<file path="src/rtl/pwm_bank.sv">
// Bank of independent PWM channels with double-buffered high/low times.
// Each channel swaps shadow times into its active set only at a period boundary.
module pwm_bank #(
    parameter int CH = 4,
    parameter int W  = 16,
    parameter int SW = 2
) (
    input  logic          clk,
    input  logic          rst,
    input  logic [W-1:0]  data_in,
    input  logic [SW-1:0] ch_sel,
    input  logic          low_write,
    input  logic          high_write,
    input  logic [CH-1:0] enable,
    output logic [CH-1:0] pwm_out,
    output logic [CH-1:0] period_done
);

    localparam logic [W-1:0] ZERO = {W{1'b0}};
    localparam logic [W-1:0] ONE  = {{(W-1){1'b0}}, 1'b1};

    typedef enum logic [1:0] {
        ST_IDLE = 2'd0,
        ST_HIGH = 2'd1,
        ST_LOW  = 2'd2
    } state_t;

    state_t        r_state     [CH];
    state_t        w_state_nxt [CH];
    logic [W-1:0]  r_cnt       [CH];
    logic [W-1:0]  w_cnt_nxt   [CH];
    logic [W-1:0]  r_act_h     [CH];
    logic [W-1:0]  w_act_h_nxt [CH];
    logic [W-1:0]  r_act_l     [CH];
    logic [W-1:0]  w_act_l_nxt [CH];
    logic [W-1:0]  r_sh_h      [CH];
    logic [W-1:0]  w_sh_h_nxt  [CH];
    logic [W-1:0]  r_sh_l      [CH];
    logic [W-1:0]  w_sh_l_nxt  [CH];
    logic [CH-1:0] r_pwm;
    logic [CH-1:0] w_pwm_nxt;
    logic [CH-1:0] r_done;
    logic [CH-1:0] w_done_nxt;
    logic [CH-1:0] w_hit;
    logic [CH-1:0] w_load;

    // Next-state, shadow write-through and reload decisions for every channel.
    always_comb begin
        for (int c = 0; c < CH; c++) begin
            // An out-of-range ch_sel never equals any channel index, so it is dropped here.
            w_hit[c]       = (ch_sel == SW'(c));
            w_sh_h_nxt[c]  = (w_hit[c] && high_write) ? data_in : r_sh_h[c];
            w_sh_l_nxt[c]  = (w_hit[c] && low_write)  ? data_in : r_sh_l[c];
            w_state_nxt[c] = r_state[c];
            w_cnt_nxt[c]   = r_cnt[c];
            w_act_h_nxt[c] = r_act_h[c];
            w_act_l_nxt[c] = r_act_l[c];
            w_load[c]      = 1'b0;
            w_done_nxt[c]  = 1'b0;

            if (!enable[c]) begin
                w_state_nxt[c] = ST_IDLE;
                w_cnt_nxt[c]   = ZERO;
            end else begin
                case (r_state[c])
                    ST_IDLE: begin
                        w_load[c] = 1'b1;
                    end
                    ST_HIGH: begin
                        if (r_cnt[c] == ZERO) begin
                            if (r_act_l[c] != ZERO) begin
                                w_state_nxt[c] = ST_LOW;
                                w_cnt_nxt[c]   = r_act_l[c] - ONE;
                            end else begin
                                w_load[c]     = 1'b1;
                                w_done_nxt[c] = 1'b1;
                            end
                        end else begin
                            w_cnt_nxt[c] = r_cnt[c] - ONE;
                        end
                    end
                    ST_LOW: begin
                        if (r_cnt[c] == ZERO) begin
                            w_load[c]     = 1'b1;
                            w_done_nxt[c] = 1'b1;
                        end else begin
                            w_cnt_nxt[c] = r_cnt[c] - ONE;
                        end
                    end
                    default: begin
                        w_state_nxt[c] = ST_IDLE;
                        w_cnt_nxt[c]   = ZERO;
                    end
                endcase

                // Reload uses the post-write shadows so a same-edge write takes effect now.
                if (w_load[c]) begin
                    w_act_h_nxt[c] = w_sh_h_nxt[c];
                    w_act_l_nxt[c] = w_sh_l_nxt[c];
                    if (w_sh_h_nxt[c] != ZERO) begin
                        w_state_nxt[c] = ST_HIGH;
                        w_cnt_nxt[c]   = w_sh_h_nxt[c] - ONE;
                    end else if (w_sh_l_nxt[c] != ZERO) begin
                        w_state_nxt[c] = ST_LOW;
                        w_cnt_nxt[c]   = w_sh_l_nxt[c] - ONE;
                    end else begin
                        w_state_nxt[c] = ST_IDLE;
                        w_cnt_nxt[c]   = ZERO;
                    end
                end else begin
                    w_act_h_nxt[c] = r_act_h[c];
                    w_act_l_nxt[c] = r_act_l[c];
                end
            end

            w_pwm_nxt[c] = (w_state_nxt[c] == ST_HIGH);
        end
    end

    // Channel state, time registers and registered outputs.
    always_ff @(posedge clk or posedge rst) begin
        if (rst) begin
            for (int c = 0; c < CH; c++) begin
                r_state[c] <= ST_IDLE;
                r_cnt[c]   <= ZERO;
                r_act_h[c] <= ZERO;
                r_act_l[c] <= ZERO;
                r_sh_h[c]  <= ZERO;
                r_sh_l[c]  <= ZERO;
            end
            r_pwm  <= {CH{1'b0}};
            r_done <= {CH{1'b0}};
        end else begin
            for (int c = 0; c < CH; c++) begin
                r_state[c] <= w_state_nxt[c];
                r_cnt[c]   <= w_cnt_nxt[c];
                r_act_h[c] <= w_act_h_nxt[c];
                r_act_l[c] <= w_act_l_nxt[c];
                r_sh_h[c]  <= w_sh_h_nxt[c];
                r_sh_l[c]  <= w_sh_l_nxt[c];
            end
            r_pwm  <= w_pwm_nxt;
            r_done <= w_done_nxt;
        end
    end

    assign pwm_out     = r_pwm;
    assign period_done = r_done;

endmodule

</file>
<file path="config.mk">
export PLATFORM = asap7
export DESIGN_NAME = pwm_bank
export DESIGN_NICKNAME = d
export VERILOG_FILES = /design/src/rtl/pwm_bank.sv
export SDC_FILE = /design/constraint.sdc
export NUM_CORES = 1
export LEC_CHECK = 0
export BUFFER_PORTS_ARGS = -buffer_cell BUFx2_ASAP7_75t_R
export CELL_PAD_IN_SITES_DETAIL_PLACEMENT = 0
export CELL_PAD_IN_SITES_GLOBAL_PLACEMENT = 1
export CORE_ASPECT_RATIO = 0.6
export CORE_MARGIN = 2.5
export CORE_UTILIZATION = 50
export CORNER = WC
export DETAILED_ROUTE_END_ITERATION = 6
export GPL_TIMING_DRIVEN = 0
export HOLD_SLACK_MARGIN = 12.0
export PLACE_DENSITY_LB_ADDON = 0.1
export REMOVE_ABC_BUFFERS = 1
export SKIP_LAST_GASP = 1
export SYNTH_ARGS = -nofsm -noshare
export SYNTH_HDL_FRONTEND = slang
export SYNTH_SLANG_ARGS = --single-unit
</file>
<file path="constraint.sdc">
# times in ps, capacitances in fF
create_clock -name clk -period 2390 [get_ports clk]
set_clock_uncertainty 20 [all_clocks]
set_input_delay 119.5 -clock clk [delete_from_list [all_inputs] [get_ports clk]]
set_output_delay 119.5 -clock clk [all_outputs]
set_load 5 [all_outputs]
</file>
==> impl_metrics.toml, run 1 <==
[synthesis]
synth_cells = 1892
seq_area_frac_synth = 0.386
synthFlopType = "DFFASRHQNx1"
synth_top_area_frac = 0.386
ys_async_sr_fraction = 1.00
syn_avg_cell_area_um2 = 0.139
synth_common_cells = "DFFASRHQNx1 (268), AO21x1 (201), XNOR2x2 (151)"
syn_area_um2 = 263
synth-seq-cells = 268
yosysMostFrequentCell = "DFFASRHQNx1"
synth.area.top_cells = "DFFASRHQNx1 (39%), XNOR2x2 (9.2%), AO21x1 (6.7%), OA21x2 (5.7%), AND3x1 (4.5%)"
yosysTopAreaCell = "DFFASRHQNx1"
yosysUniqueCellTypes = 45
yosys_warnings = 1

[clocking]
htreeDepth = 1
cts_tree = "done"
clk_path_buf_depth = 3
clkSinkCount = 268
cts_setup_buffers = 0
numCtsBuffers = 17
clkLatencyLatePin_ps = 125
clkTransAtPathRegs_ps = 24
root_buffer = "BUFx8"

[timing]
grt_setup_unrepaired = "no"
finalWorstSetupSlack_ps = 1566
hold-worst-slack_ps = 19.3
maxSlewViolCount = 0
worst_pin_slew_ps = 291
fmax_mhz = 1210
tns_ps = 0
relSlewSlack = 0.0895
finalSetupViolCount = 0
fin_crit_sh = 0.345
hold_viol_final = 0
post-route-min-period_ps = 824

[critical_path]
cp_max_fo = 23
regToRegSetupSlack_ps = 1604
endpoint_kind = "flop"
critical_path_required_ps = 2476
cp_data_arrival_time_ps = 910
crit_type = "input port to flop"
start_kind = "input port"

[global_route]
grt_max_degree = 48
grt_pass1_vias = 15800
grt.overflow.total = 0
grt_pass1_wl_um = 8920
groute.usage.overall = 0.0876

[detailed_routing]
wire_per_inst_um = 2.64
drt_pre_antenna_iters = 4
viasPerCell = 8.28
drt_iter0_drc = 397
wl_um = 5930
drc = 0
final_antenna_net_count = 0
num_vias = 18600

[layout]
drive_gt1_frac = 0.262
num_antenna_cells = 0
area_growth_pct = 6.70
nets = 2097

[power_and_ir_drop]
peakVddDrop_mv = 0.580
powerDensity_nw_per_um2 = 1480
power.leakage_uw = 2.63

[floorplanning]
io_pins = 34
rows = 65
initial_core_util = 0.508
core_area_um2 = 518
die-area_um2 = 788
die_w_um = 34.6
dieHeight_um = 22.8

[placed_design]
globalplace.congestion = 0.563
dp_hpwl_um = 4420
port_buffers = 33
place_ws_ps = 1326

[outcome]
status = "finished clean"

[min_path]
hp-class = "input port to flop"

[run]
drv_cap = 0
==> path summary, 6_finish.rpt <==
kind | end | cells past startpoint | from
setup / recovery | r_cnt[36]$_DFF_PP0_ | 10 | ch_sel[0]
hold / removal | r_cnt[29]$_DFF_PP0_ | 2 | enable[2]
setup reg to reg | r_act_l[28]$_DFFE_PP0P_ | 11 | r_act_l[16]$_DFFE_PP0P_
hold reg to reg | r_sh_l[41]$_DFF_PP0_ | 1 | r_sh_l[41]$_DFF_PP0_
max in group asynchronous | r_cnt[50]$_DFF_PP0_ | 8 | rst
min in group asynchronous | r_sh_l[44]$_DFF_PP0_ | 3 | rst
==> registers in the layout, indices dropped and copies added, names as in the netlist <==
register	flops
period_done	4
pwm_out	3
r_act_l	64
r_cnt	64
r_sh_h	64
r_sh_l	64
r_state	5
==> what timing repair did <==
| item | 4_1_cts | 5_1_grt |
|---|---|---|
| hold endpoints to repair | 20 | 0 |
| gates resized for setup | 0 | 0 |
| hold buffers | 2 | 0 |
==> critical path, stage by stage <==
cell and delay (ps):
BUFx2 43, BUFx12f 41, BUFx12f 40, INVx1 101, OR3x1 162, AOI21x1 87
OR3x1 81, OR5x1 78, OA211x2 83, AO21x1 48
==> final cells by class <==
cell class / count / area (um2)
Fill cell: 2738 / 238
Tie cell: 268 / 11.7
Inverter: 107 / 4.75
Timing Repair Buffer: 63 / 8.44
Sequential cell: 268 / 102
Clock inverter: 7 / 0.816
Multi-Input combinational cell: 1346 / 143
Tap cell: 163 / 4.75
Clock buffer: 22 / 5.69
==> stage by stage <==
stage	utilization	area [um2]	std cells	total power (uW)
after floorplan	-	261	1989	310
after global placement	0.517	268	2185	335
after detailed placement	0.526	273	2207	336
after CTS	0.539	279	2238	415
after global routing	0.542	281	2244	430
final	0.542	281	2244	415
==> power breakdown <==
part	internal [uW]	total [uW]	leakage [uW]	switching, uW
combinational	100	184	1.86	81.4
sequential	126	153	0.644	26.8
clock	39.9	78.4	0.131	38.4
total	266	415	2.63	147
==> cells by family after synthesis <==
family,count (synthesis),share of synthesized area
other,1,0.000166
flip-flops,268,0.386
AND/OR/NAND/NOR,637,0.225
AO/OA/AOI/OAI,544,0.218
XOR/XNOR,165,0.101
buffers and inverters,277,0.0703
==> cell usage in the layout, fill, tap and decap left out, types with 47 or more instances in the layout <==
cell	netlist	final
AO21x1	201	201
AND3x1	136	136
NAND2x1	122	122
INVx1	105	104
OR3x1	47	47
AO22x1	48	48
TIEHIx1	1	268
AOI21x1	47	47
AND2x2	82	82
NOR2x1	88	88
XNOR2x2	151	151
AND4x1	66	66
DFFASRHQNx1	268	268
OA21x2	146	146
==> metal layers <==
layer	global-route usage	wire, um	vias to the layer above	share of wire
M2	0.243	2610	10700	0.44
M5	0.00951	95	0	0.016
M4	0.0205	646	59	0.11
M7	0	0	-	0
M1	-	-	6682	-
M6	0	0	0	0
M3	0.155	2570	1106	0.43
No activity file was read; power rests on OpenSTA's default activity.
==> run 2, diff against run 1 <==
Settings changed: CORE_UTILIZATION 50 to 47.
Clock period 2390 ps to 700 ps, I/O delays scaled along.
==> run 2 against run 1 <==
  * Via count increased by 2.9%
  * Cell count rose by 3.5%
  * Flip-flop and latch count unchanged
  * First-iteration DRC count grew 29%
  * Routed wire length up 7.6%
  * Die area grew 5.2%
  * Cell area rose by 2.3%
  * Utilization down 2.1 points
  * Sequential share of layout area fell by 0.80 points
  * Count of clock-buffer cells in the layout grew 3
  * Clock power increased to 3.7 times the previous value
  * Largest cell class unchanged
  * Largest power group unchanged
==> impl_metrics.toml, run 2 (same netlist as run 1, synthesis figures left out) <==
[outcome]
status = "finished clean"

[clocking]
clkTransAtPathRegs_ps = 27
root_buffer = "BUFx8"
numCtsBuffers = 17
clk_path_buf_depth = 3
clkLatencyLatePin_ps = 129
clkSinkCount = 268
cts_tree = "done"
htreeDepth = 1

[timing]
fin_crit_sh = 0.991
post-route-min-period_ps = 694
hold_viol_final = 0
tns_ps = 0
fmax_mhz = 1440
maxSlewViolCount = 0
finalWorstSetupSlack_ps = 6.11
grt_setup_unrepaired = "no"
finalSetupViolCount = 0
relSlewSlack = 0.0502
worst_pin_slew_ps = 304

[floorplanning]
io_pins = 34
initial_core_util = 0.478
die_w_um = 35.5
die-area_um2 = 829
dieHeight_um = 23.3
rows = 67
core_area_um2 = 551

[critical_path]
critical_path_required_ps = 772
start_kind = "input port"
cp_max_fo = 42
r2r_cells = 10
regToRegSetupSlack_ps = 23
cp_data_arrival_time_ps = 765
slowest_stage = "AND4x1"
cpMostUsedCell = "AND4x1"
cpLargestDelayFamily = "simple AND/OR/NAND/NOR gates"
crit_type = "input port to flop"
reg2reg_to = "r_act_l[51]$_DFFE_PP0P_"
endpoint_kind = "flop"
cp.buffers_inverters = 2
rr_startpoint = "r_cnt[49]$_DFF_PP0_"
cp_cell_sequence = "BUFx3 -> INVx3 -> NAND2x1 -> AO21x1 -> AND4x1 -> AND2x2 -> AND4x1 -> OA211x2 -> AO211x2"
critPathMaxStageDelay_ps = 111

[layout]
num_antenna_cells = 0
drive_gt1_frac = 0.295
area_growth_pct = 9.10
nFillCells = 2899
layout_common_cells = "DFFASRHQNx1 (268), TIEHIx1 (268), AO21x1 (201)"
nets = 2170

[detailed_routing]
num_vias = 19100
viasPerCell = 8.23
drc = 0
drt_pre_antenna_iters = 4
wl_um = 6380
final_antenna_net_count = 0
wire_per_inst_um = 2.74
drt_iter0_drc = 511

[global_route]
groute.usage.overall = 0.0892
grt.overflow.total = 0
grt_pass1_vias = 16000
grt_pass1_wl_um = 9430
grt_max_degree = 49

[power_and_ir_drop]
peakVddDrop_mv = 1.61
powerDensity_nw_per_um2 = 5060
power.leakage_uw = 2.70

[run]
drv_cap = 0

[placed_design]
port_buffers = 33
dp_hpwl_um = 4490
globalplace.congestion = 0.565
place_ws_ps = -369

[min_path]
min_to = "r_sh_h[57]$_DFF_PP0_"
min-delay-start = "data_in[9]"
min_delay_path_depth = 4
hp-class = "input port to flop"
[run 2: changes by cell type in the layout (fill, tap and decap cells not counted), moves of 4 or more]
cell,change
AND5x1,-4
BUFx6f,-5
AND5x2,+4
BUFx2,+79
BUFx10,+4
[run 2: worst max path at each step]
| stage | from | endpoint | depth (start not counted) |
|---|---|---|---|
| finish | ch_sel[1] | r_cnt[41]$_DFF_PP0_ | 9 |
| global route | ch_sel[1] | r_cnt[41]$_DFF_PP0_ | 9 |
| CTS | ch_sel[0] | r_state[7]$_DFF_PP0_ | 10 |
| detailed placement | ch_sel[0] | r_state[7]$_DFF_PP0_ | 10 |
| global placement | rst | r_cnt[17]$_DFF_PP0_ | 2 |
| floorplan | rst | period_done[0]$_DFF_PP0_ | 1 |
[run 2: power breakdown]
| part | switching, uW | internal, uW |
|---|---|---|
| Sequential | 90.5 | 430 |
| Clock | 134 | 154 |
| Combinational | 289 | 353 |
| Total | 513 | 937 |
[run 2: cell type report]
cell class	instances	area (um2)	area share
inverters	107	4.81	0.0168
flip-flops and latches	268	102	0.354
well taps	168	4.90	0.0171
clock inverters	5	0.744	0.00259
repair buffers	135	12.4	0.0432
multi-input cells	1347	144	0.503
tie cells	268	11.7	0.0408
clock buffers	25	6.46	0.0225
[run 2: worst register-to-register path, stage delays in order (launching register included)]
cell and delay [ps]:
DFFASRHQNx1 109, AND5x2 84, AND4x1 90, AND5x1 73, OA21x2 39, AO21x1 54
NAND2x2 44, BUFx6f 45, BUFx6f 35, NAND2x1 19, OA21x2 36
[run 2: layer usage]
metal | track usage | routed length [um] | vias up
M3 | 0.154 | 2690 | 1246
M4 | 0.0220 | 763 | 75
M5 | 0.00948 | 98 | 0
M1 | - | - | 6830
M6 | 0 | 0 | 0
M7 | 0 | 0 | -
M2 | 0.250 | 2820 | 11000
[run 2: what timing repair did]
item / 4_1_cts / 5_1_grt
endpoints found under the setup margin: 103 / 48
hold buffers: 65 / 0
gates cloned: 1 / 0
hold endpoints to repair: 289 / 0
resized for setup: 16 / 9
pin swaps: 1 / 1
setup buffers: 1 / 18
[run 2: metrics by stage]
step / area, um2 / cells / total power, uW / hold slack [ps] / utilization
after floorplan: 261 / 1989 / 1050 / 15.6 / -
after global placement: 268 / 2190 / 1140 / 58.5 / 0.487
after detailed placement: 272 / 2208 / 1140 / 48.0 / 0.494
after CTS: 285 / 2305 / 1440 / 12.2 / 0.518
after global routing: 287 / 2323 / 1500 / 14.2 / 0.521
final: 287 / 2323 / 1450 / 16.1 / 0.521
==> run 3, diff against run 2 <==
Settings changed: CORE_UTILIZATION 47 to 50, HOLD_SLACK_MARGIN 12.0 to unset.
Clock period 700 ps to 760 ps, I/O delays scaled along.
==> run 3 against run 2 <==
  * Clock power is 15% lower
  * Global-route usage increased by 0.13 points
  * Non-clock buffer count down 24
  * Critical path type is now flop to flop
  * Critical endpoint is now r_act_l[15]$_DFFE_PP0P_
==> impl_metrics.toml, run 3 (same netlist as run 1, synthesis figures left out) <==
[outcome]
status = "finished clean"

[floorplanning]
die_w_um = 34.6
rows = 65
dieHeight_um = 22.8
io_pins = 34
initial_core_util = 0.508
die-area_um2 = 788
core_area_um2 = 518

[clocking]
root_buffer = "BUFx8"
clkTransAtPathRegs_ps = 24
cts_tree = "done"
clkLatencyLatePin_ps = 125
clkSinkCount = 268
htreeDepth = 1
numCtsBuffers = 17
clk_path_buf_depth = 3

[detailed_routing]
drc = 0
drt_pre_antenna_iters = 4
final_antenna_net_count = 0
viasPerCell = 8.26
drt_iter0_drc = 391
wl_um = 6120
num_vias = 18900
wire_per_inst_um = 2.67

[global_route]
groute.usage.overall = 0.0905
grt_pass1_vias = 16000
grt.overflow.total = 0
grt_max_degree = 48
grt_pass1_wl_um = 9150

[run]
drv_cap = 0

[critical_path]
start_kind = "flop"
endpoint_kind = "flop"
cp.buffers_inverters = 0
cp_max_fo = 34
slowest_stage = "AND3x1"
crit_cells = 7
critPathMaxStageDelay_ps = 117
crit_type = "flop to flop"
cp_data_arrival_time_ps = 814
critical_path_required_ps = 832
cpLargestDelayFamily = "simple AND/OR/NAND/NOR gates"
r2r_cells = 7
cp_cell_sequence = "AND5x1 -> AND4x1 -> AND3x1 -> AOI22x1 -> OR2x4 -> NAND2x1 -> OA21x2"

[layout]
layout_common_cells = "DFFASRHQNx1 (268), TIEHIx1 (268), AO21x1 (201)"
drive_gt1_frac = 0.281
nFillCells = 2762
area_growth_pct = 7.92
layout.core_utilization = 0.548
multi_input_area_um2 = 143
num_antenna_cells = 0
seq_area_um2 = 102
instances_no_fill = 2292
nets = 2145

[placed_design]
dp_hpwl_um = 4420
globalplace.congestion = 0.563
place_ws_ps = -223
port_buffers = 33
dp.cells = 2207

[timing]
finalSetupViolCount = 0
grt_setup_unrepaired = "no"
fmax_mhz = 1350
relSlewSlack = 0.0706
worst_pin_slew_ps = 297
tns_ps = 0
hold_viol_final = 0
finalWorstSetupSlack_ps = 17.9
maxSlewViolCount = 0
post-route-min-period_ps = 742
fin_crit_sh = 0.976

[power_and_ir_drop]
power_switching_uw = 463
share_clk_of_total_power = 0.189
powerDensity_nw_per_um2 = 4590
peakVddDrop_mv = 1.81
power.total_uw = 1300
switching_share = 0.355
comb_power_share = 0.443
intPower_uw = 839
seq_power_share = 0.368
power.leakage_uw = 2.67

[min_path]
hp-class = "input port to flop"
min_delay_path_depth = 3
[run 3: repair_timing]
action,CTS,global route
setup endpoints to repair,46,32
setup buffers,0,2
hold buffers,52,0
resized for setup,5,3
hold endpoints to repair,187,0
[run 3: final cells by class]
class,instances,area share
Tie cell,268,0.0413
Sequential cell,268,0.358
Clock buffer,22,0.0200
Multi-Input combinational cell,1346,0.505
Timing Repair Buffer,111,0.0397
Clock inverter,7,0.00287
Inverter,107,0.0168
Tap cell,163,0.0167
[run 3: worst paths after layout]
check,startpoint,to,slack (ps)
setup / recovery,r_cnt[0]$_DFF_PP0_,r_act_l[15]$_DFFE_PP0P_,18
hold / removal,data_in[9],r_sh_l[9]$_DFF_PP0_,4
setup reg to reg,r_cnt[0]$_DFF_PP0_,r_act_l[15]$_DFFE_PP0P_,18
hold reg to reg,r_sh_l[41]$_DFF_PP0_,r_sh_l[41]$_DFF_PP0_,71
max in group asynchronous,rst,r_cnt[16]$_DFF_PP0_,457
min in group asynchronous,rst,r_sh_l[3]$_DFF_PP0_,9
[run 3: worst min-delay path, delay by kind of cell]
family | cells | cell delay (ps)
buffers and inverters | 2 | 65
AOI/OAI and AO/OA | 1 | 60
[run 3: power by group through the flow]
stage / clock network (uW) / registers [uW] / logic [uW]
floorplan: 0 / 478 / 493
global placement: 0 / 492 / 556
detailed placement: 0 / 485 / 567
CTS: 250 / 481 / 574
global route: 260 / 487 / 603
finish: 246 / 481 / 578
[run 3: routing by layer]
| metal | routed length (um) | GRT usage | vias to the layer above |
|---|---|---|---|
| M7 | 0 | 0 | - |
| M6 | 0 | 0 | 0 |
| M5 | 91 | 0.00884 | 2 |
| M4 | 740 | 0.0240 | 71 |
| M3 | 2630 | 0.159 | 1185 |
| M2 | 2660 | 0.251 | 10900 |
| M1 | - | - | 6778 |
[run 3: through the flow]
stage | area (um2) | hold slack (ps)
floorplan | 261 | 18.6
global placement | 268 | 60.9
detailed placement | 273 | 45.2
CTS | 283 | 0.862
global route | 284 | 1.65
finish | 284 | 4.00
